This design was run with modified .lib files in place of the original ASAP7 PDK's. Gate delays, capacitances and power were changed (see the excerpt below), so these are not the results of the original ASAP7. The PDK's .lef, .gds and wire RC files are unchanged.

<file path="config.mk">
export PLATFORM = asap7
export DESIGN_NAME = pressure_sample_ctrl
export DESIGN_NICKNAME = d
export VERILOG_FILES = /design/src/rtl/pressure_sample_ctrl.sv
export SDC_FILE = /design/constraint.sdc
export NUM_CORES = 1
export LEC_CHECK = 0
export ABC_AREA = 1
export BUFFER_PORTS_ARGS = -buffer_cell BUFx2_ASAP7_75t_R
export CELL_PAD_IN_SITES_DETAIL_PLACEMENT = 0
export CELL_PAD_IN_SITES_GLOBAL_PLACEMENT = 1
export CORE_ASPECT_RATIO = 2
export CORE_MARGIN = 3
export CORE_UTILIZATION = 49
export CORNER = TC
export DETAILED_ROUTE_END_ITERATION = 12
export GPL_ROUTABILITY_DRIVEN = 1
export PLACE_DENSITY = 0.92
export SETUP_SLACK_MARGIN = 5.0
export SYNTH_ARGS = -nofsm -noshare
export SYNTH_HDL_FRONTEND = slang
export SYNTH_SLANG_ARGS = --single-unit
export TC_NLDM_LIB_FILES = /design/modified/asap7sc7p5t_AO_RVT_TT_nldm_211120.lib /design/modified/asap7sc7p5t_INVBUF_RVT_TT_nldm_220122.lib /design/modified/asap7sc7p5t_OA_RVT_TT_nldm_211120.lib /design/modified/asap7sc7p5t_SIMPLE_RVT_TT_nldm_211120.lib /design/modified/asap7sc7p5t_SEQ_RVT_TT_nldm_220123.lib
</file>
<file path="constraint.sdc">
# times in ps, capacitances in fF
create_clock -name clk -period 920 [get_ports clk]
set_input_delay 138 -clock clk [delete_from_list [all_inputs] [get_ports clk]]
set_output_delay 138 -clock clk [all_outputs]
set_load 1 [all_outputs]
</file>
<file path="src/rtl/pressure_sample_ctrl.sv">
// pressure_sample_ctrl
//   Periodic pressure-sensor sampler. Waits `period` cycles, then raises
//   sample_req until the sensor answers with sample_valid or TIMEOUT cycles
//   pass. It registers the reading into pressure_q and then updates a
//   hysteretic over-pressure alarm.
//
//   Optional feature: define PRESSURE_AVG_EN so that pressure_q and the
//   alarm compare use the average of the latest 4 accepted samples.
//
// Ports
//   clk          clock, rising edge
//   reset        asynchronous, active-high reset
//   enable       run/stop for periodic sampling
//   period       cycles between requests (0 treated as 1)
//   thresh_hi    alarm set level
//   thresh_lo    alarm clear level
//   sample_valid sensor data-valid strobe
//   sample_data  sensor reading
//   sample_req   request to sensor (high while waiting)
//   pressure_q   last accepted reading / average
//   new_sample   one-cycle pulse when pressure_q/alarm updated
//   alarm        hysteretic over-pressure flag
//   timeout_err  sticky sensor-timeout flag
module pressure_sample_ctrl #(
  parameter int unsigned DATA_W  = 12,
  parameter int unsigned TIMEOUT = 16
) (
  input  logic              clk,
  input  logic              reset,
  input  logic              enable,
  input  logic [15:0]       period,
  input  logic [DATA_W-1:0] thresh_hi,
  input  logic [DATA_W-1:0] thresh_lo,
  input  logic              sample_valid,
  input  logic [DATA_W-1:0] sample_data,
  output logic              sample_req,
  output logic [DATA_W-1:0] pressure_q,
  output logic              new_sample,
  output logic              alarm,
  output logic              timeout_err
);

  typedef enum logic [1:0] {IDLE, COUNT, REQ, EVAL} state_t;

  localparam logic [15:0] TLAST = 16'(TIMEOUT - 1);

  state_t            state;
  logic [15:0]       cnt;
  logic [15:0]       tcnt;
  logic [15:0]       period_eff;
  logic [DATA_W-1:0] value_next;
  logic              capture;

  assign period_eff = (period == 16'd0) ? 16'd1 : period;
  assign capture    = (state == REQ) && enable && sample_valid;

`ifdef PRESSURE_AVG_EN
  // Only the three older samples are stored; the fourth is the incoming one.
  logic [DATA_W-1:0] hist0, hist1, hist2;
  logic [DATA_W+1:0] sum;

  always_comb begin
    sum        = (DATA_W+2)'(sample_data) + (DATA_W+2)'(hist0)
               + (DATA_W+2)'(hist1) + (DATA_W+2)'(hist2);
    value_next = sum[DATA_W+1:2];
  end

  always_ff @(posedge clk or posedge reset) begin
    if (reset) begin
      hist0 <= '0;
      hist1 <= '0;
      hist2 <= '0;
    end else if (capture) begin
      hist0 <= sample_data;
      hist1 <= hist0;
      hist2 <= hist1;
    end
  end
`else
  assign value_next = sample_data;
`endif

  always_ff @(posedge clk or posedge reset) begin
    if (reset) begin
      state       <= IDLE;
      cnt         <= '0;
      tcnt        <= '0;
      sample_req  <= 1'b0;
      pressure_q  <= '0;
      new_sample  <= 1'b0;
      alarm       <= 1'b0;
      timeout_err <= 1'b0;
    end else begin
      new_sample <= 1'b0;
      case (state)
        IDLE: begin
          if (enable) begin
            state       <= COUNT;
            cnt         <= period_eff;
            timeout_err <= 1'b0;
          end
        end
        COUNT: begin
          if (!enable) begin
            state <= IDLE;
          end else if (cnt <= 16'd1) begin
            state      <= REQ;
            cnt        <= '0;
            tcnt       <= '0;
            sample_req <= 1'b1;
          end else begin
            cnt <= cnt - 16'd1;
          end
        end
        REQ: begin
          if (!enable) begin
            state      <= IDLE;
            sample_req <= 1'b0;
          end else if (sample_valid) begin
            // A valid strobe on the expiry cycle is still accepted.
            pressure_q <= value_next;
            sample_req <= 1'b0;
            state      <= EVAL;
          end else if (tcnt == TLAST) begin
            timeout_err <= 1'b1;
            sample_req  <= 1'b0;
            state       <= COUNT;
            cnt         <= period_eff;
          end else begin
            tcnt <= tcnt + 16'd1;
          end
        end
        EVAL: begin
          // Set check first so an inverted threshold pair still raises alarm.
          if (pressure_q > thresh_hi)      alarm <= 1'b1;
          else if (pressure_q < thresh_lo) alarm <= 1'b0;
          new_sample <= 1'b1;
          if (enable) begin
            state <= COUNT;
            cnt   <= period_eff;
          end else begin
            state <= IDLE;
          end
        end
        default: state <= IDLE;
      endcase
    end
  end

endmodule

</file>
<file path="asap7_excerpts/config.mk">
# Some lines of asap7/config.mk
# The design's config.mk overrides what is set with ?=.
export DONT_USE_CELLS          = *x1p*_ASAP7* *xp*_ASAP7*
export DONT_USE_CELLS          += SDF* ICG*
export IO_PLACER_H             ?= M4
export IO_PLACER_V             ?= M5
export MIN_ROUTING_LAYER       ?= M2
export MIN_CLK_ROUTING_LAYER   ?= M4
export MAX_ROUTING_LAYER       ?= M7
</file>
<file path="asap7_excerpts/tech.lef">
# Some lines of asap7/lef/asap7_tech_1x_201209.lef
LAYER M1
  TYPE ROUTING ;
  DIRECTION VERTICAL ;
  PITCH 0.036 ;
  WIDTH 0.018 ;
END M1
LAYER M2
  TYPE ROUTING ;
  DIRECTION HORIZONTAL ;
  WIDTH 0.018 ;
  PITCH 0.045 0.036 ;
END M2
LAYER M3
  TYPE ROUTING ;
  DIRECTION VERTICAL ;
  PITCH 0.036 ;
  WIDTH 0.018 ;
END M3
LAYER M4
  TYPE ROUTING ;
  DIRECTION HORIZONTAL ;
  PITCH 0.048 ;
  WIDTH 0.024 ;
END M4
LAYER M5
  TYPE ROUTING ;
  DIRECTION VERTICAL ;
  PITCH 0.048 ;
  WIDTH 0.024 ;
END M5
LAYER M6
  TYPE ROUTING ;
  DIRECTION HORIZONTAL ;
  PITCH 0.064 ;
  WIDTH 0.032 ;
END M6
LAYER M7
  TYPE ROUTING ;
  DIRECTION VERTICAL ;
  PITCH 0.064 ;
  WIDTH 0.032 ;
  TYPE ROUTING ;
  DIRECTION VERTICAL ;
END M7
# Some lines of asap7/lef/asap7sc7p5t_28_R_1x_220121a.lef
SITE asap7sc7p5t
  CLASS CORE ;
  SIZE 0.054 BY 0.270 ;
END asap7sc7p5t
</file>
<file path="asap7_excerpts/setRC.tcl">
# Some lines of asap7/setRC.tcl
# Resistance in kohm and capacitance in fF, per um of wire. Final timing uses extracted values instead.
set_layer_rc -layer M2 -resistance 4.62311E-02 -capacitance 1.84542E-01
set_layer_rc -layer M3 -resistance 3.63251E-02 -capacitance 1.53955E-01
set_layer_rc -layer M4 -resistance 2.03083E-02 -capacitance 1.89434E-01
set_layer_rc -layer M5 -resistance 1.93005E-02 -capacitance 1.71593E-01
set_layer_rc -layer M6 -resistance 1.18619E-02 -capacitance 1.76146E-01
set_layer_rc -layer M7 -resistance 1.25311E-02 -capacitance 1.47030E-01
set_wire_rc -signal -resistance 3.23151E-02 -capacitance 1.73323E-01
set_wire_rc -clock -resistance 5.13971E-02 -capacitance 1.44549E-01
</file>
<file path="asap7_excerpts/modified/cells.lib">
/* Modified .lib (not the original ASAP7 values) */
/* An excerpt, not the whole library; the values are the modified ones that the flow read. Cells:
   for some kinds of gate, the type with the most total area after synthesis of run 1. Some cells of
   the worst setup path after layout of run 1 are included. Delay tables are given for some arcs of
   that path, cut to the rows and columns near its slews and loads. Of an arc's conditions, only
   those that set its delay on the path are kept. Further tables are examples, with their first few
   index points only. All files have the units and conditions of the first. Other cells, attributes
   and tables are omitted. */
/* /design/modified/asap7sc7p5t_AO_RVT_TT_nldm_211120.lib (modified) */
library (asap7sc7p5t_AO_RVT_TT_nldm_211120) {
  delay_model : table_lookup;
  capacitive_load_unit (1,ff);
  leakage_power_unit : "1pW";
  time_unit : "1ps";
  voltage_unit : "1V";
  nom_voltage : 0.7;
  lu_table_template (delay_template_7x7_x1) {
    variable_1 : input_net_transition;
    variable_2 : total_output_net_capacitance;
  }
  power_lut_template (power_template_7x7_x1) {
    variable_1 : input_transition_time;
    variable_2 : total_output_net_capacitance;
  }
  cell (AO21x1_ASAP7_75t_R) {
    area : 0.08748;
    pin (Y) {
      direction : output;
      function : "(A1 * A2) + (B)";
      timing () {
        related_pin : "B";
        timing_sense : positive_unate;
        timing_type : combinational;
        when : "(!A1 * A2)";
        cell_rise (delay_template_7x7_x1) {
          index_1 ("20, 40, 80");
          index_2 ("0.72, 1.44");
          values ( \
            "17.1892, 20.0723", \
            "21.0455, 23.9744", \
            "26.2824, 29.284" \
          );
        }
      }
    }
    pin (A1) {
      direction : input;
      capacitance : 0.472621;
      rise_capacitance : 0.472621;
      fall_capacitance : 0.465357;
    }
    pin (A2) {
      direction : input;
      capacitance : 0.484517;
      rise_capacitance : 0.484517;
      fall_capacitance : 0.484168;
    }
    pin (B) {
      direction : input;
      capacitance : 0.485126;
      rise_capacitance : 0.479833;
      fall_capacitance : 0.485126;
    }
  }
  cell (AOI21x1_ASAP7_75t_R) {
    area : 0.11664;
    leakage_power () {
      value : 120.611;
    }
    pin (Y) {
      direction : output;
      function : "(!A1 * !B) + (!A2 * !B)";
      timing () {
        related_pin : "A2";
        timing_sense : negative_unate;
        timing_type : combinational;
        cell_rise (delay_template_7x7_x1) {
          index_1 ("40, 80");
          index_2 ("0.36, 0.72, 1.44");
          values ( \
            "14.5771, 16.4391, 19.8612", \
            "18.6414, 21.1316, 25.4042" \
          );
        }
      }
      internal_power () {
        related_pin : "B";
        when : "(!A1 * !A2)";
        rise_power (power_template_7x7_x1) {
          index_1 ("5, 10");
          index_2 ("0.36, 0.72, 1.44");
          values ( \
            "0.296779, 0.301397, 0.307031", \
            "0.290057, 0.295801, 0.300997" \
          );
        }
      }
    }
    pin (A1) {
      direction : input;
      capacitance : 0.945642;
      rise_capacitance : 0.934005;
      fall_capacitance : 0.945642;
    }
    pin (A2) {
      direction : input;
      capacitance : 0.818796;
      rise_capacitance : 0.818796;
      fall_capacitance : 0.818095;
    }
    pin (B) {
      direction : input;
      capacitance : 0.964215;
      rise_capacitance : 0.964215;
      fall_capacitance : 0.96254;
    }
  }
}
/* /design/modified/asap7sc7p5t_INVBUF_RVT_TT_nldm_220122.lib (modified) */
library (asap7sc7p5t_INVBUF_RVT_TT_nldm_211120) {
  lu_table_template (delay_template_7x7_x1) {
    variable_1 : input_net_transition;
    variable_2 : total_output_net_capacitance;
  }
  cell (BUFx2_ASAP7_75t_R) {
    area : 0.0729;
    leakage_power () {
      value : 182.811;
    }
    pin (Y) {
      direction : output;
      function : "A";
      timing () {
        related_pin : "A";
        timing_sense : positive_unate;
        timing_type : combinational;
        cell_rise (delay_template_7x7_x1) {
          index_1 ("5, 10, 20");
          index_2 ("1.44, 2.88");
          values ( \
            "17.4819, 20.9046", \
            "19.317, 22.6678", \
            "22.6519, 26.0253" \
          );
        }
      }
    }
    pin (A) {
      direction : input;
      capacitance : 0.587707;
      rise_capacitance : 0.587707;
      fall_capacitance : 0.587653;
    }
  }
  cell (INVx1_ASAP7_75t_R) {
    area : 0.04374;
    leakage_power () {
      value : 48.6009;
    }
    pin (Y) {
      direction : output;
      function : "!A";
    }
    pin (A) {
      direction : input;
      capacitance : 0.557935;
      rise_capacitance : 0.557935;
      fall_capacitance : 0.557682;
    }
  }
  cell (INVx4_ASAP7_75t_R) {
    area : 0.08748;
    pin (Y) {
      direction : output;
      function : "!A";
      timing () {
        related_pin : "A";
        timing_sense : negative_unate;
        timing_type : combinational;
        cell_fall (delay_template_7x7_x1) {
          index_1 ("80, 160");
          index_2 ("11.52, 23.04");
          values ( \
            "43.5502, 62.3781", \
            "57.9964, 83.6784" \
          );
        }
      }
    }
    pin (A) {
      direction : input;
      capacitance : 2.10281;
      rise_capacitance : 2.10249;
      fall_capacitance : 2.10281;
    }
  }
}
/* /design/modified/asap7sc7p5t_OA_RVT_TT_nldm_211120.lib (modified) */
library (asap7sc7p5t_OA_RVT_TT_nldm_211120) {
  lu_table_template (delay_template_7x7_x1) {
    variable_1 : input_net_transition;
    variable_2 : total_output_net_capacitance;
  }
  cell (OA21x2_ASAP7_75t_R) {
    area : 0.10206;
    leakage_power () {
      value : 245.394;
    }
    pin (Y) {
      direction : output;
      function : "(A1 * B) + (A2 * B)";
      timing () {
        related_pin : "A1";
        timing_sense : positive_unate;
        timing_type : combinational;
        cell_rise (delay_template_7x7_x1) {
          index_1 ("5, 10, 20");
          index_2 ("1.44, 2.88");
          values ( \
            "34.2869, 40.2817", \
            "36.7591, 42.7498", \
            "42.1401, 48.0398" \
          );
        }
      }
    }
    pin (A1) {
      direction : input;
      capacitance : 0.654527;
      rise_capacitance : 0.645631;
      fall_capacitance : 0.654527;
    }
    pin (A2) {
      direction : input;
      capacitance : 0.690171;
      rise_capacitance : 0.68903;
      fall_capacitance : 0.690171;
    }
    pin (B) {
      direction : input;
      capacitance : 0.675732;
      rise_capacitance : 0.675732;
      fall_capacitance : 0.666831;
    }
  }
}
/* /design/modified/asap7sc7p5t_SIMPLE_RVT_TT_nldm_211120.lib (modified) */
library (asap7sc7p5t_SIMPLE_RVT_TT_nldm_211120) {
  lu_table_template (delay_template_7x7_x1) {
    variable_1 : input_net_transition;
    variable_2 : total_output_net_capacitance;
  }
  power_lut_template (power_template_7x7_x1) {
    variable_1 : input_transition_time;
    variable_2 : total_output_net_capacitance;
  }
  cell (AND2x2_ASAP7_75t_R) {
    area : 0.08748;
    leakage_power () {
      value : 268.117;
    }
    pin (Y) {
      direction : output;
      function : "(A * B)";
      internal_power () {
        related_pin : "B";
        rise_power (power_template_7x7_x1) {
          index_1 ("5, 10, 20");
          index_2 ("1.44, 2.88");
          values ( \
            "0.266147, 0.278196", \
            "0.261007, 0.272924", \
            "0.251747, 0.258663" \
          );
        }
      }
    }
    pin (A) {
      direction : input;
      capacitance : 0.546158;
      rise_capacitance : 0.546158;
      fall_capacitance : 0.531216;
    }
    pin (B) {
      direction : input;
      capacitance : 0.594744;
      rise_capacitance : 0.594408;
      fall_capacitance : 0.594744;
    }
  }
  cell (AND2x4_ASAP7_75t_R) {
    area : 0.1458;
    pin (Y) {
      direction : output;
      function : "(A * B)";
      timing () {
        related_pin : "A";
        timing_sense : positive_unate;
        timing_type : combinational;
        cell_fall (delay_template_7x7_x1) {
          index_1 ("10, 20, 40, 80, 160");
          index_2 ("2.88, 5.76");
          values ( \
            "20.6177, 23.6441", \
            "24.2544, 27.2978", \
            "30.8167, 33.8578", \
            "40.1417, 43.5068", \
            "53.5482, 57.2104" \
          );
        }
      }
    }
    pin (A) {
      direction : input;
      capacitance : 1.15579;
      rise_capacitance : 1.15579;
      fall_capacitance : 1.13016;
    }
    pin (B) {
      direction : input;
      capacitance : 1.11465;
      rise_capacitance : 1.11356;
      fall_capacitance : 1.11465;
    }
  }
  cell (MAJx2_ASAP7_75t_R) {
    area : 0.13122;
    leakage_power () {
      value : 355.92;
    }
    pin (Y) {
      direction : output;
      function : "(A * B) + (A * C) + (B * C)";
      timing () {
        related_pin : "A";
        timing_sense : positive_unate;
        timing_type : combinational;
        cell_rise (delay_template_7x7_x1) {
          index_1 ("5, 10, 20");
          index_2 ("1.44, 2.88");
          values ( \
            "20.28, 23.8787", \
            "21.6605, 25.252", \
            "24.6877, 28.2651" \
          );
        }
      }
    }
    pin (A) {
      direction : input;
      capacitance : 0.693237;
      rise_capacitance : 0.692815;
      fall_capacitance : 0.693237;
    }
    pin (B) {
      direction : input;
      capacitance : 1.30814;
      rise_capacitance : 1.29777;
      fall_capacitance : 1.30814;
    }
    pin (C) {
      direction : input;
      capacitance : 1.11245;
      rise_capacitance : 1.11245;
      fall_capacitance : 1.11149;
    }
  }
  cell (NAND2x1_ASAP7_75t_R) {
    area : 0.08748;
    leakage_power () {
      value : 135.029;
    }
    pin (Y) {
      direction : output;
      function : "(!A) + (!B)";
      timing () {
        related_pin : "A";
        timing_sense : negative_unate;
        timing_type : combinational;
        cell_rise (delay_template_7x7_x1) {
          index_1 ("5, 10, 20");
          index_2 ("0.72, 1.44, 2.88");
          values ( \
            "12.8676, 16.5432, 23.7123", \
            "14.9947, 18.791, 25.9361", \
            "19.5309, 23.2556, 30.4892" \
          );
        }
      }
    }
    pin (A) {
      direction : input;
      capacitance : 0.841656;
      rise_capacitance : 0.841656;
      fall_capacitance : 0.810875;
    }
    pin (B) {
      direction : input;
      capacitance : 0.841781;
      rise_capacitance : 0.840517;
      fall_capacitance : 0.841781;
    }
  }
  cell (NOR2x1_ASAP7_75t_R) {
    area : 0.08748;
    leakage_power () {
      value : 83.7041;
    }
    pin (Y) {
      direction : output;
      function : "(!A * !B)";
    }
    pin (A) {
      direction : input;
      capacitance : 0.831129;
      rise_capacitance : 0.799907;
      fall_capacitance : 0.831129;
    }
    pin (B) {
      direction : input;
      capacitance : 0.844259;
      rise_capacitance : 0.844259;
      fall_capacitance : 0.842209;
    }
  }
  cell (NOR2x2_ASAP7_75t_R) {
    area : 0.1458;
    pin (Y) {
      direction : output;
      function : "(!A * !B)";
      timing () {
        related_pin : "A";
        timing_sense : negative_unate;
        timing_type : combinational;
        cell_fall (delay_template_7x7_x1) {
          index_1 ("20, 40, 80");
          index_2 ("5.76, 11.52");
          values ( \
            "34.6626, 50.0677", \
            "45.6299, 61.6001", \
            "61.5094, 82.8027" \
          );
        }
      }
    }
    pin (A) {
      direction : input;
      capacitance : 1.60256;
      rise_capacitance : 1.54599;
      fall_capacitance : 1.60256;
    }
    pin (B) {
      direction : input;
      capacitance : 1.70219;
      rise_capacitance : 1.70219;
      fall_capacitance : 1.69612;
    }
  }
  cell (OR2x2_ASAP7_75t_R) {
    area : 0.08748;
    leakage_power () {
      value : 139.673;
    }
    pin (Y) {
      direction : output;
      function : "(A) + (B)";
      timing () {
        related_pin : "B";
        timing_sense : positive_unate;
        timing_type : combinational;
        cell_rise (delay_template_7x7_x1) {
          index_1 ("20, 40, 80");
          index_2 ("5.76, 11.52, 23.04, 46.08");
          values ( \
            "30.095, 40.7054, 62.134, 104.585", \
            "35.404, 46.1708, 67.427, 109.889", \
            "42.6777, 53.481, 74.7582, 117.25" \
          );
        }
      }
    }
    pin (A) {
      direction : input;
      capacitance : 0.532053;
      rise_capacitance : 0.520231;
      fall_capacitance : 0.532053;
    }
    pin (B) {
      direction : input;
      capacitance : 0.546802;
      rise_capacitance : 0.546802;
      fall_capacitance : 0.545537;
    }
  }
  cell (TIEHIx1_ASAP7_75t_R) {
    area : 0.04374;
    leakage_power () {
      value : 1.00836;
    }
    pin (H) {
      direction : output;
      function : "1";
    }
  }
  cell (XNOR2x2_ASAP7_75t_R) {
    area : 0.16038;
    leakage_power () {
      value : 383.19;
    }
    pin (Y) {
      direction : output;
      function : "(A * B) + (!A * !B)";
      timing () {
        related_pin : "A";
        timing_sense : positive_unate;
        timing_type : combinational;
        when : "B";
        cell_rise (delay_template_7x7_x1) {
          index_1 ("5, 10");
          index_2 ("1.44, 2.88");
          values ( \
            "34.1865, 39.956", \
            "35.989, 41.7577" \
          );
        }
      }
    }
    pin (A) {
      direction : input;
      capacitance : 0.855936;
      rise_capacitance : 0.852186;
      fall_capacitance : 0.855936;
    }
    pin (B) {
      direction : input;
      capacitance : 0.827506;
      rise_capacitance : 0.827506;
      fall_capacitance : 0.735478;
    }
  }
}
/* /design/modified/asap7sc7p5t_SEQ_RVT_TT_nldm_220123.lib (modified) */
library (asap7sc7p5t_SEQ_RVT_TT_nldm_220123) {
  lu_table_template (delay_template_7x7) {
    variable_1 : input_net_transition;
    variable_2 : total_output_net_capacitance;
  }
  power_lut_template (passive_power_template_7x1) {
    variable_1 : input_transition_time;
  }
  cell (DFFASRHQNx1_ASAP7_75t_R) {
    area : 0.37908;
    leakage_power () {
      value : 496.315;
    }
    pin (QN) {
      direction : output;
      function : "IQN";
      timing () {
        related_pin : "CLK";
        timing_sense : non_unate;
        timing_type : rising_edge;
        cell_rise (delay_template_7x7) {
          index_1 ("20, 40");
          index_2 ("0.72, 1.44, 2.88");
          values ( \
            "91.3131, 99.7406, 113.552", \
            "100.351, 108.753, 122.582" \
          );
        }
      }
    }
    pin (CLK) {
      direction : input;
      capacitance : 0.462899;
      rise_capacitance : 0.462899;
      fall_capacitance : 0.461096;
      internal_power () {
        when : "(!D * !RESETN * !SETN * !QN)";
        rise_power (passive_power_template_7x1) {
          index_1 ("5, 10");
          values ( \
            "0.328427, 0.324853" \
          );
        }
      }
    }
    pin (D) {
      direction : input;
      capacitance : 0.561679;
      rise_capacitance : 0.561679;
      fall_capacitance : 0.558755;
    }
    pin (RESETN) {
      direction : input;
      capacitance : 0.73979;
      rise_capacitance : 0.73979;
      fall_capacitance : 0.737324;
    }
    pin (SETN) {
      direction : input;
      capacitance : 1.07945;
      rise_capacitance : 1.07724;
      fall_capacitance : 1.07945;
    }
    ff (IQN,IQNN) {
      clear : "!SETN";
      clocked_on : "CLK";
      next_state : "!D";
      preset : "!RESETN";
    }
  }
}
</file>
# results with the modified .lib
* Word-level counts from Yosys, hierarchy flattened
Cells that the tools add are included.
Storage, ports and cells: register bits 50, latch bits 0, memory bits (writable) 0, bits in read-only memories 0, output and inout bits 16, word-level logic and storage cells 76, memories kept 0
Operators by class: $add $sub $neg 2, multiply operators 0, div/mod/pow operators 0, order comparisons 3, equal/unequal tests 14, shifts and indexed selects 0, multiplexer cells 36, bitwise operators 0, reductions and logical operators 13
Operators with widths (count):
- $mux 16 | 12
- $pmux 16 s3 | 1
- $pmux 16 s2 | 1
- $add 16x1->16 const B | 1
- $eq 16x4->1 const B | 1
- $le 16x1->1 const B | 1
- $logic_not 16->1 | 1
- $sub 16x1->16 const B | 1
- $mux 1 | 13
- $gt 12x12->1 | 1
- $lt 12x12->1 | 1
- $mux 2 | 6
- $ne 2x2->1 const B | 6
- $reduce_and 5->1 | 2
- $pmux 2 s4 | 1
- $reduce_and 3->1 | 2
- $reduce_and 6->1 | 1
- $reduce_bool 2->1 | 3
- $eq 2x2->1 const B | 2
- $ne 2x1->1 const B | 2
- $ne 4x3->1 const B | 1
- $pmux 1 s2 | 2
- $reduce_and 4->1 | 1
- $ne 3x3->1 const B | 1
- 4 further kinds | 4

* Longest topological paths before layout
Gate-level depths: netlist of run 1.
depth after elaboration 6, gate-level depth with buffers 9

* Worst setup path after synthesis of run 1
Ideal clock, no wire load.
kind register to register, from register tcnt[0], to register tcnt[10], arrival 336.1 ps, data required time 876.1 ps, path slack 540.0 ps, cell stages (with the launch flop) 10, period minus slack after synthesis 380.0 ps, path through DFFASRHQNx1 NOR2x2 AND2x4 AND2x4 AOI21x1 NAND2x2 BUFx6f AOI21x1 INVx1 AOI21x1
Between the ends: word-level cells in the longest chain between the ends 5, elaborated cells between the ends (all ways) 8, those cells by class add/sub (1); eq/ne (2); mux (4); reduce/logical (1)
RTL lines:
- from (decl) | RTL line 49 | logic [15:0] tcnt;
- from (signal assigned) | RTL line 130 | tcnt <= tcnt + 16'd1;
- $add 16x1->16 | RTL line 130
- $mux 16 | RTL line 124 | end else if (tcnt == TLAST) begin
- $mux 16 | RTL line 119 | end else if (sample_valid) begin
- $mux 16 | RTL line 116 | if (!enable) begin
- $pmux 16 s2 | RTL line 95 | case (state)
Several ways; a longest one is shown, not always the timed one. The select of a mux whose other input is x is not followed. A chain may end at the register's enable or synchronous reset.

* Worst setup path in the final report of run 1
from register tcnt[0], to register cnt[15]
Between the ends: word-level cells in the longest chain between the ends 3
RTL lines:
- $eq 16x4->1 | RTL line 124
- $ne 2x1->1 (no line)
- $reduce_and 5->1 (no line)
- to (signal assigned) | RTL line 112 | cnt <= cnt - 16'd1;
- to (signal assigned) | RTL line 128 | cnt <= period_eff;
- to (signal assigned) | RTL line 140 | cnt <= period_eff;
- to (decl) | RTL line 48 | logic [15:0] cnt;
No other way between the ends.

* Cells and area after synthesis of run 1, for the excerpt's cell types
Instances and area:
- DFFASRHQNx1 | count 50, total area 18.954 um^2
- AOI21x1 | count 48, total area 5.599 um^2
- AO21x1 | count 43, total area 3.762 um^2
- AND2x2 | count 38, total area 3.324 um^2
- INVx1 | count 70, total area 3.062 um^2
- NAND2x1 | count 35, total area 3.062 um^2
- NOR2x1 | count 29, total area 2.537 um^2
- XNOR2x2 | count 7, total area 1.123 um^2
- OR2x2 | count 9, total area 0.787 um^2
- MAJx2 | count 4, total area 0.525 um^2
- OA21x2 | count 5, total area 0.510 um^2
- BUFx2 | count 6, total area 0.437 um^2
- AND2x4 | count 2, total area 0.292 um^2
- NOR2x2 | count 1, total area 0.146 um^2
- INVx4 | count 1, total area 0.087 um^2
- TIEHIx1 | count 1, total area 0.044 um^2
- other types (19) | count 106, total area 13.064 um^2
- all cells | count 455, total area 57.314 um^2

* Slew, load and delay along the final worst setup path of run 1
Loads are pin plus wire capacitance. Wire resistance can move a delay away from a plain table lookup.
Launch: kind register to register, clock arrival at the launching flip-flop 60.2 ps
Arcs:
- DFFASRHQNx1 | arc CLK -> QN, edges rise -> rise, wire delay to the input 0.0 ps, input slew 28.1 ps, load 2.82 fF, arc delay 116.6 ps
- NOR2x2 | arc A -> Y, edges rise -> fall, wire delay to the input 0.2 ps, input slew 63.2 ps, load 6.51 fF, arc delay 57.1 ps
- AND2x4 | arc A -> Y, edges fall -> fall, wire delay to the input 0.4 ps, input slew 63.2 ps, load 3.03 fF, arc delay 36.3 ps
- AND2x4 | arc A -> Y, edges fall -> fall, wire delay to the input 0.2 ps, input slew 11.6 ps, load 1.00 fF, arc delay 19.2 ps
- AOI21x1 | arc A1 -> Y, edges fall -> rise, wire delay to the input 0.1 ps, input slew 6.5 ps, load 6.80 fF, arc delay 31.2 ps
- OR2x2 | arc B -> Y, edges rise -> rise, wire delay to the input 1.0 ps, input slew 67.4 ps, load 17.34 fF, arc delay 59.4 ps
- INVx4 | arc A -> Y, edges rise -> fall, wire delay to the input 4.3 ps, input slew 81.2 ps, load 12.81 fF, arc delay 44.8 ps
- AOI21x1 | arc A2 -> Y, edges fall -> rise, wire delay to the input 0.8 ps, input slew 56.2 ps, load 0.55 fF, arc delay 17.3 ps
- AO21x1 | arc B -> Y, edges rise -> rise, wire delay to the input 0.0 ps, input slew 20.4 ps, load 0.64 fF, arc delay 17.0 ps
At the end point: arrival 466.2 ps, data required time 957.3 ps, path slack 491.2 ps

# results with the modified .lib
==> results of run 1 <==
==> flip-flops by register name (all words and copies together), names as in the netlist <==
signal and flops:
cnt 16, tcnt 16, pressure_q 12, state 2
alarm 1, new_sample 1, sample_req 1, timeout_err 1
==> cell families after synthesis <==
family | count (synthesis) | share of synthesized area
AO/OA/AOI/OAI | 133 | 0.276
XOR/XNOR | 9 | 0.0252
adder cells (fa/ha/maj) | 4 | 0.00916
buffers and inverters | 85 | 0.0799
flip-flops | 50 | 0.331
other | 1 | 0.000763
AND/OR/NAND/NOR | 173 | 0.279
==> metrics by stage <==
stage / power (mW) / std cells
2_1_floorplan: 0.339 / 504
3_3_place_gp: 0.374 / 675
3_5_place_dp: 0.377 / 675
4_1_cts: 0.433 / 683
5_1_grt: 0.447 / 683
6_report: 0.431 / 683
==> synthesized netlist by cell type (5+ instances only) <==
cell / number
INVx1: 70
DFFASRHQNx1: 50
AOI21x1: 48
AO21x1: 43
AND2x2: 38
NAND2x1: 35
AND3x1: 30
NOR2x1: 29
AOI22x1: 24
AND4x1: 9
OR2x2: 9
OR3x1: 7
XNOR2x2: 7
BUFx2: 6
AO31x2: 5
OA21x2: 5
==> per-layer routing <==
metal,vias up,global-route usage
M1,1705,-
M2,2310,0.0961
M3,192,0.125
M4,34,0.0213
M5,0,0.0187
M6,0,0
M7,-,0
==> path summary, 6_finish.rpt <==
| kind | from | endpoint | slack [ps] | cells after the start |
|---|---|---|---|---|
| worst max register to register | tcnt[0]$_DFFE_PP0P_ | cnt[15]$_DFFE_PP0P_ | 491 | 8 |
| worst min register to register | timeout_err$_DFFE_PP0P_ | timeout_err$_DFFE_PP0P_ | 83 | 1 |
| min in group asynchronous | reset | cnt[2]$_DFFE_PP0P_ | 91 | 3 |
| worst min-delay path | sample_data[10] | pressure_q[10]$_DFFE_PP0P_ | 80 | 2 |
| worst max-delay path | tcnt[0]$_DFFE_PP0P_ | cnt[15]$_DFFE_PP0P_ | 491 | 8 |
| max in group asynchronous | reset | new_sample$_DFF_PP0_ | 771 | 3 |
==> cell usage in the layout, fill, tap and decap left out <==
cell type	netlist	routed
AND2x4	2	2
BUFx3	0	1
NAND2x2	4	4
NAND3x1	3	3
MAJx2	4	4
NOR2x1	29	29
BUFx10	0	2
AOI211x1	4	4
NOR2x2	1	1
OA21x2	5	5
OR3x1	7	7
XNOR2x2	7	7
AO32x1	1	1
INVx2	3	4
AO31x2	5	5
INVx1	70	69
NAND2x1	35	35
OR4x1	4	4
AOI22x1	24	24
INVx4	1	2
AO21x1	43	43
BUFx2	6	71
AND2x2	38	38
BUFx4	0	5
OR2x2	9	9
AO22x1	1	1
TIEHIx1	1	50
AND4x1	9	9
DFFASRHQNx1	50	50
AND3x1	30	30
XOR2x2	2	2
AOI21x1	48	48
AOI221x1	1	1
AO21x2	1	1
AND3x2	2	2
==> cell type report <==
cell class / instances / area share
inverter: 74 / 0.0493
timing repair buffer: 72 / 0.0778
sequential: 50 / 0.280
tap: 110 / 0.0474
multi-input combinational: 319 / 0.498
clock inverter: 1 / 0.00129
clock buffer: 7 / 0.0136
tie: 50 / 0.0323
==> worst register-to-register path: cells and delay by family (launching register included) <==
family / cells / stage delay [ps]
AND/OR/NAND/NOR: 4 / 174
flip-flops: 1 / 117
AO/OA/AOI/OAI: 3 / 66
buffers and inverters: 1 / 49
==> where the power goes <==
part           internal (mW)  leakage [nW]  switching, mW
Clock                 0.0362          1.72         0.0212
Sequential             0.114          14.7         0.0351
Combinational          0.129          45.3         0.0949
Total                  0.280          61.7          0.151
==> results.py, run 1 <==
metrics = {
    "status": {
        "status": "finished clean",
    },
    "placed_design": {
        "place.port_buffers": 71,
        "hpwl_um": 1100,
        "gp_congestion": 0.537,
        "placed_area_um2": 66.7,
        "place_ws_ps": 497,
    },
    "global_route": {
        "first_global_vias": 4188,
        "grt_start_max_net_pins": 51,
        "grt_pass1_wl_um": 2070,
        "overflow": 0,
        "grt_usage": 0.0543,
    },
    "worst_hold_path": {
        "hold_path.class": "in -> reg",
    },
    "synthesis": {
        "synth.distinct_cells": 35,
        "ys_ff_latch": 50,
        "yosysWarnings": 1,
        "yosys.area.top_type_share": 0.331,
        "async_flop_share": 1.00,
        "post-synth-top-area-cell": "DFFASRHQNx1",
        "synthFlopType": "DFFASRHQNx1",
        "netlist_area_um2": 57.3,
        "yosysSeqAreaShare": 0.331,
        "avgSynthCellArea_um2": 0.126,
        "syn_inst": 455,
        "synthTopCellsByArea": "DFFASRHQNx1 33%, AOI21x1 9.8%, AO21x1 6.6%, AOI22x1 6.1%, AND2x2 5.8%",
    },
    "cells_and_area": {
        "fill_cells": 679,
        "syn_to_final_growth_pct": 18.1,
        "drive_above_1_share": 0.288,
        "multi_input_area_um2": 33.7,
        "num_antenna_cells": 0,
        "final-seq-area_um2": 19.0,
        "post-route-util": 0.599,
        "final_nets": 628,
        "design_area_um2": 67.7,
    },
    "routing": {
        "routed_wl_um": 1310,
        "drt-wirelength-per-cell_um": 1.92,
        "drc": 0,
        "first_pass_iters": 4,
        "dr.max_layer_used": "M5",
        "vias_per_cell": 6.21,
        "ant_nets": 0,
        "drtIter0Drc": 55,
        "vias": 4241,
        "wl_m4_um": 132,
        "drt-m2-wl_um": 411,
        "route.m3.wl_um": 719,
    },
    "clocking": {
        "cts_buffers": 5,
        "clk_pin_slew_ps": 29,
        "cts_tree": "built",
        "cts.sinks": 50,
        "cts_root_buffer": "BUFx4",
        "clockBufferDepth": 2,
        "htreeDepth": 2,
        "insertion_delay_ps": 62,
        "post_cts_resized": 0,
        "postCtsHoldBufs": 0,
        "cts_setup_buffers": 0,
    },
    "sta": {
        "clock_skew_ps": 4.86,
        "tns_ps": 0,
        "period_share": 0.466,
        "slew_violations": 0,
        "maxSlewHeadroom": 0.417,
        "fmax_mhz": 2330,
        "worst_pin_slew_ps": 186,
        "period_minus_slack_ps": 429,
        "holdWs_ps": 79.7,
        "final_critical_path_setup_slack_ps": 491,
        "hold_viol_final": 0,
        "setup_viol": 0,
        "rsz0062_at_grt": "no",
    },
    "die": {
        "fp.dieArea_um2": 291,
        "start_util": 0.507,
        "rows": 55,
        "core_um2": 113,
        "die_x_um": 13.6,
        "num_io_pins": 72,
        "die_h_um": 21.3,
    },
    "setup_path": {
        "crit_family": "simple AND/OR/NAND/NOR gates",
        "worstPathMaxFanout": 18,
        "cp_cell_sequence": "NOR2x2 -> AND2x4 -> AND2x4 -> AOI21x1 -> OR2x2 -> INVx4 -> AOI21x1 -> AO21x1",
        "crit_buf_inv": 1,
        "critical_path_class": "reg -> reg",
        "endpoint_kind": "register",
        "crit_arrival_ps": 466,
        "crit_path_top_delay_cell": "DFFASRHQNx1",
        "slowest_delay_ps": 117,
        "crit_path_start_kind": "register",
        "required_ps": 957,
    },
    "power_and_ir_drop": {
        "leakage_nw": 61.7,
        "ir_drop_mv": 1.53,
        "powerDensity_nw_per_um2": 6360,
    },
    "flow_run": {
        "cap_violations": 0,
    },
}
No activity file was read; power rests on OpenSTA's default activity.
==> run 2: changes to the inputs <==
--- a/config.mk
+++ b/config.mk
@@ -5,17 +5,17 @@
 export SDC_FILE = /design/constraint.sdc
 export NUM_CORES = 1
 export LEC_CHECK = 0
-export ABC_AREA = 1
+export ABC_AREA = 0
 export BUFFER_PORTS_ARGS = -buffer_cell BUFx2_ASAP7_75t_R
 export CELL_PAD_IN_SITES_DETAIL_PLACEMENT = 0
 export CELL_PAD_IN_SITES_GLOBAL_PLACEMENT = 1
 export CORE_ASPECT_RATIO = 2
 export CORE_MARGIN = 3
-export CORE_UTILIZATION = 49
+export CORE_UTILIZATION = 45
 export CORNER = TC
 export DETAILED_ROUTE_END_ITERATION = 12
 export GPL_ROUTABILITY_DRIVEN = 1
-export PLACE_DENSITY = 0.92
+export PLACE_DENSITY = 0.86
 export SETUP_SLACK_MARGIN = 5.0
 export SYNTH_ARGS = -nofsm -noshare
 export SYNTH_HDL_FRONTEND = slang
==> constraint.sdc (replaced) <==
# times in ps, capacitances in fF
create_clock -name clk -period 400 [get_ports clk]
set_input_delay 60 -clock clk [delete_from_list [all_inputs] [get_ports clk]]
set_output_delay 60 -clock clk [all_outputs]
set_load 1 [all_outputs]
# results with the modified .lib
==> run 2 against run 1 <==
  * The run now ends with negative setup slack unresolved
  * Largest power group is now registers
  * Register-to-register slack worse by 500 ps
  * Sequential share of layout area increased by 2.3 points
  * Worst hold slack worse by 72 ps
  * Maximum frequency grew 4.5%
  * Final cell count decreased by 11%
  * Flip-flop and latch count stayed put
  * Area after synthesis down 16%
  * Count of clock-buffer cells in the layout is 1 lower
  * Core utilization grew 0.52 points
==> results.py, run 2 <==
metrics = {
    "status": {
        "status": "finished with violations",
        "violations": "negative setup slack",
    },
    "setup_path": {
        "crit_arrival_ps": 440,
        "crit_buf_inv": 1,
        "critical_path_class": "reg -> reg",
        "ff2ff_setup_slack_ps": -10,
        "endpoint_kind": "register",
        "cpMostUsedCell": "OA21x2",
        "r2r_start": "pressure_q[2]$_DFFE_PP0P_",
        "crit_path_start_kind": "register",
        "cp-startpoint": "pressure_q[2]$_DFFE_PP0P_",
        "required_ps": 430,
        "worstPathMaxFanout": 3,
        "r2r_cells": 7,
        "crit_family": "compound AO/OA/AOI/OAI gates",
        "crit_path_top_delay_cell": "DFFASRHQNx1",
        "cp_cell_sequence": "BUFx3 -> AO222x2 -> OA211x2 -> OA21x2 -> OA21x2 -> OA22x2 -> OAI21x1",
        "r2r-end": "alarm$_DFFE_PP0P_",
        "slowest_delay_ps": 106,
    },
    "worst_hold_path": {
        "worstHoldPathCells": 2,
        "hold_path.class": "in -> reg",
        "min_from": "period[15]",
        "hold_end": "cnt[15]$_DFFE_PP0P_",
    },
    "die": {
        "die_h_um": 20.6,
        "start_util": 0.463,
        "core_um2": 104,
        "num_io_pins": 72,
        "fp.dieArea_um2": 274,
        "die_x_um": 13.3,
        "rows": 53,
    },
    "synthesis": {
        "yosysWarnings": 1,
        "synth_common_cells": "50 x DFFASRHQNx1, 37 x INVx1, 20 x NAND2x1",
        "synthFlopType": "DFFASRHQNx1",
        "synth.distinct_cells": 35,
        "ys_ff_latch": 50,
        "avgSynthCellArea_um2": 0.142,
        "async_flop_share": 1.00,
        "synthTopCellsByArea": "DFFASRHQNx1 40%, XNOR2x2 5.7%, OA21x2 3.8%, NAND2x1 3.7%, OAI21x1 3.7%",
        "netlist_area_um2": 47.9,
        "post-synth-top-area-cell": "DFFASRHQNx1",
        "yosys.area.top_type_share": 0.396,
        "yosysMostFrequentCell": "DFFASRHQNx1",
        "yosysSeqAreaShare": 0.396,
        "syn_inst": 338,
    },
    "clocking": {
        "clk_pin_slew_ps": 26,
        "clockBufferDepth": 2,
        "htreeDepth": 2,
        "cts_buffers": 5,
        "cts.sinks": 50,
        "cts_tree": "built",
        "cts_root_buffer": "BUFx4",
        "insertion_delay_ps": 59,
    },
    "cells_and_area": {
        "final_cell_mix": "72 x BUFx2, 50 x DFFASRHQNx1, 50 x TIEHIx1, 50 x BUFx3, 35 x INVx1",
        "drive_above_1_share": 0.461,
        "syn_to_final_growth_pct": 30.6,
        "final_common_cell": "BUFx2",
        "final_nets": 560,
        "post-route-util": 0.604,
        "reg.largest.list": "cnt: 16 flops, tcnt: 16 flops, pressure_q: 12 flops",
        "num_antenna_cells": 0,
    },
    "sta": {
        "clock_skew_ps": 3.63,
        "maxSlewHeadroom": 0.593,
        "period_minus_slack_ps": 410,
        "fmax_mhz": 2440,
        "final_critical_path_setup_slack_ps": -10.2,
        "rsz0062_at_grt": "yes",
        "period_share": 1.03,
        "worst_pin_slew_ps": 130,
        "setup_viol": 1,
        "hold_viol_final": 0,
        "slew_violations": 0,
    },
    "power_and_ir_drop": {
        "leakage_nw": 72.0,
        "ir_drop_mv": 2.31,
        "powerDensity_nw_per_um2": 6590,
        "finalPower_mw": 0.412,
    },
    "global_route": {
        "overflow": 0,
        "grt_pass1_wl_um": 1930,
        "grt_usage": 0.0541,
        "grt_start_max_net_pins": 32,
        "first_global_vias": 3826,
    },
    "routing": {
        "first_pass_iters": 4,
        "drc": 0,
        "ant_nets": 0,
        "drt-wirelength-per-cell_um": 2.07,
        "vias_per_cell": 6.32,
        "vias": 3849,
        "routed_wl_um": 1260,
        "drtIter0Drc": 121,
    },
    "flow_run": {
        "cap_violations": 0,
    },
    "placed_design": {
        "hpwl_um": 1060,
        "place.port_buffers": 71,
        "gp_congestion": 0.577,
        "place_ws_ps": -9.56,
    },
}
run 2: area by class of cell:
cell class | instances | area [µm²]
well taps | 106 | 3.09
flip-flops and latches | 50 | 19.0
repair buffers | 125 | 10.1
tie cells | 50 | 2.19
clock buffers | 6 | 0.685
inverters | 37 | 1.65
fillers | 613 | 41.0
multi-input cells | 235 | 25.9
run 2: worst max-delay path by stage:
stage | endpoint | slack, ps | cells past startpoint
3_3_place_gp | alarm$_DFFE_PP0P_ | -4 | 6
3_5_place_dp | alarm$_DFFE_PP0P_ | -10 | 6
5_1_grt | alarm$_DFFE_PP0P_ | -14 | 7
2_1_floorplan | tcnt[8]$_DFFE_PP0P_ | -36 | 8
4_1_cts | alarm$_DFFE_PP0P_ | -8 | 7
6_report | alarm$_DFFE_PP0P_ | -10 | 7
run 2: routing by layer:
layer	wire length [µm]	GRT usage
M2	369	0.0874
M3	688	0.124
M4	138	0.0275
M5	66	0.0220
M6	0	0
M7	0	0
run 2: per-stage QoR:
stage	instances	hold slack [ps]	area, µm²	TNS [ps]
floorplan	387	60.6	50.1	-174
global placement	599	72.3	61.4	-3.89
detailed placement	599	73.0	61.4	-9.56
CTS	607	5.71	62.3	-8.37
global route	609	4.73	62.5	-14.1
finish	609	7.44	62.5	-10.2
run 2: kinds of logic after synthesis:
kind of cell	count (synthesis)	synth area share
fa+ha+maj	6	0.0164
compound gates	99	0.237
simple gates	108	0.214
flops	50	0.396
buf+inv	52	0.0624
xor+xnor	22	0.0740
other cells	1	0.000913
run 2: what timing repair did:
action                     CTS  global route
hold endpoints to repair     4             0
setup buffers                1             2
hold buffers                 1             0
gates resized for setup      1             2
setup endpoints to repair    4            10
pin swaps                    2             4
run 2: report_power, final:
| part | switching (mW) | internal [mW] | leakage (nW) |
|---|---|---|---|
| sequential | 0.00928 | 0.165 | 16.2 |
| clock | 0.0441 | 0.0587 | 1.12 |
| combinational | 0.0486 | 0.0857 | 54.7 |
| total | 0.102 | 0.310 | 72.0 |
==> run 3: changes to the inputs <==
--- a/config.mk
+++ b/config.mk
@@ -9,8 +9,8 @@
 export BUFFER_PORTS_ARGS = -buffer_cell BUFx2_ASAP7_75t_R
 export CELL_PAD_IN_SITES_DETAIL_PLACEMENT = 0
 export CELL_PAD_IN_SITES_GLOBAL_PLACEMENT = 1
-export CORE_ASPECT_RATIO = 2
-export CORE_MARGIN = 3
+export CORE_ASPECT_RATIO = 1.75
+export CORE_MARGIN = 1
 export CORE_UTILIZATION = 45
 export CORNER = TC
 export DETAILED_ROUTE_END_ITERATION = 12
# results with the modified .lib
==> run 3 against run 2 <==
  * The run still ends with negative setup slack unresolved
  * Total power shrank 2.8%
  * Maximum frequency is essentially flat
  * Register-to-register slack is essentially flat
  * Worst hold slack lost 2.1 ps
  * Critical path depth shrank 1
  * Via count is essentially flat
  * Highest routed layer unchanged
  * Global-route usage grew 3.4 points
  * Critical path type unchanged
  * Flip-flop and latch count is the same
  * Die area shrank 44%
==> results.py, run 3 (synthesized netlist as in run 2, its figures left out) <==
metrics = {
    "routing": {
        "drc": 0,
        "first_pass_iters": 4,
        "ant_nets": 0,
        "vias_per_cell": 6.35,
        "routed_wl_um": 1070,
        "drtIter0Drc": 80,
        "drt-wirelength-per-cell_um": 1.77,
        "vias": 3851,
    },
    "die": {
        "die_x_um": 9.80,
        "num_io_pins": 72,
        "die_h_um": 15.6,
        "core_um2": 104,
        "rows": 50,
        "start_util": 0.459,
        "fp.dieArea_um2": 153,
    },
    "setup_path": {
        "cp-startpoint": "pressure_q[2]$_DFFE_PP0P_",
        "r2r_start": "pressure_q[2]$_DFFE_PP0P_",
        "worstPathMaxFanout": 4,
        "r2r_cells": 6,
        "crit_arrival_ps": 444,
        "ff2ff_setup_slack_ps": -10,
        "required_ps": 433,
        "crit_path_start_kind": "register",
        "endpoint_kind": "register",
        "r2r-end": "alarm$_DFFE_PP0P_",
        "critical_path_class": "reg -> reg",
    },
    "clocking": {
        "cts.sinks": 50,
        "cts_tree": "built",
        "htreeDepth": 2,
        "clockBufferDepth": 2,
        "insertion_delay_ps": 60,
        "cts_root_buffer": "BUFx4",
        "clk_pin_slew_ps": 29,
        "cts_buffers": 5,
    },
    "power_and_ir_drop": {
        "seqPwrFrac": 0.436,
        "leakage_nw": 72.3,
        "finalPower_mw": 0.400,
        "p_switching_mw": 0.104,
        "sw_frac_of_total": 0.260,
        "power.internal_mw": 0.296,
        "ir_drop_mv": 2.62,
        "clkPwrFrac": 0.232,
        "combPwrFrac": 0.333,
        "powerDensity_nw_per_um2": 6410,
    },
    "cells_and_area": {
        "drive_above_1_share": 0.460,
        "syn_to_final_growth_pct": 30.4,
        "design_area_um2": 62.5,
        "final_nets": 561,
        "final_cell_mix": "71 x BUFx2, 52 x BUFx3, 50 x DFFASRHQNx1, 50 x TIEHIx1, 37 x INVx1",
        "final_common_cell": "BUFx2",
        "post-route-util": 0.599,
        "finalNonFillerCells": 606,
        "num_antenna_cells": 0,
        "reg.largest.list": "cnt: 16 flops, tcnt: 16 flops, pressure_q: 12 flops",
    },
    "sta": {
        "hold_viol_final": 0,
        "final_critical_path_setup_slack_ps": -10.3,
        "worst_pin_slew_ps": 162,
        "clock_skew_ps": 3.96,
        "period_minus_slack_ps": 410,
        "period_share": 1.03,
        "maxSlewHeadroom": 0.493,
        "slew_violations": 0,
        "fmax_mhz": 2440,
        "rsz0062_at_grt": "yes",
        "holdWs_ps": 5.35,
        "setup_viol": 1,
    },
    "placed_design": {
        "placed_area_um2": 61.3,
        "place.port_buffers": 71,
        "dp.cells": 593,
        "hpwl_um": 861,
        "gp_congestion": 0.572,
    },
    "status": {
        "violations": "negative setup slack",
        "status": "finished with violations",
    },
    "worst_hold_path": {
        "hold_path.class": "in -> reg",
        "min_from": "period[15]",
        "worstHoldPathCells": 2,
        "hold_end": "cnt[15]$_DFFE_PP0P_",
    },
    "global_route": {
        "grt_usage": 0.0883,
        "first_global_vias": 3830,
        "grt_start_max_net_pins": 51,
        "overflow": 0,
        "grt_pass1_wl_um": 1760,
    },
    "flow_run": {
        "cap_violations": 0,
    },
}
==> run 3: cell types whose count changed in the layout (fill, tap and decap cells not counted), sizes merged <==
cell,change
INV,+3
==> run 3: timing repair <==
item,in CTS,in global routing
setup buffers,1,4
hold buffers,0,0
gates resized for setup,1,2
pin swaps,0,3
endpoints found under the setup margin,3,17
==> run 3: worst max path at each step <==
stage | endpoint
after global placement | alarm$_DFFE_PP0P_
after detailed placement | alarm$_DFFE_PP0P_
after floorplan | tcnt[8]$_DFFE_PP0P_
after global routing | alarm$_DFFE_PP0P_
final | alarm$_DFFE_PP0P_
after CTS | alarm$_DFFE_PP0P_
==> run 3: area by class of cell <==
cell class,instances,area [µm²]
multi-input cells,235,25.9
inverters,37,1.65
well taps,100,2.92
repair buffers,126,10.2
clock buffers,5,0.510
clock inverters,3,0.175
flip-flops and latches,50,19.0
fillers,598,41.8
tie cells,50,2.19
==> run 3: critical path: stages (launching register included) <==
cell and delay [ps]:
DFFASRHQNx1 120, OA22x2 61, OA211x2 53, OA21x2 44, OA21x2 40, OA22x2 47
OAI21x1 17
==> run 3: metrics by stage <==
step,setup WS [ps],TNS [ps]
global route,-16.8,-16.8
detailed placement,-6.82,-6.82
CTS,-9.27,-9.27
global placement,-3.48,-3.48
finish,-10.3,-10.3
floorplan,-36.4,-174
==> run 3: routing by layer <==
layer | GRT usage | routed length, µm | up-vias
M2 | 0.158 | 342 | 2118
M7 | 0 | 0 | -
M4 | 0.0197 | 64 | 43
M6 | 0 | 0 | 0
M5 | 0.0321 | 41 | 0
M1 | - | - | 1493
M3 | 0.213 | 622 | 197
==> run 3: power by group through the flow <==
stage	Clock (mW)	Sequential (mW)	Combinational (mW)
after global routing	0.0988	0.175	0.138
after detailed placement	0	0.179	0.132
after global placement	0	0.179	0.131
final	0.0927	0.174	0.133
after floorplan	0	0.184	0.0810
after CTS	0.0936	0.175	0.132
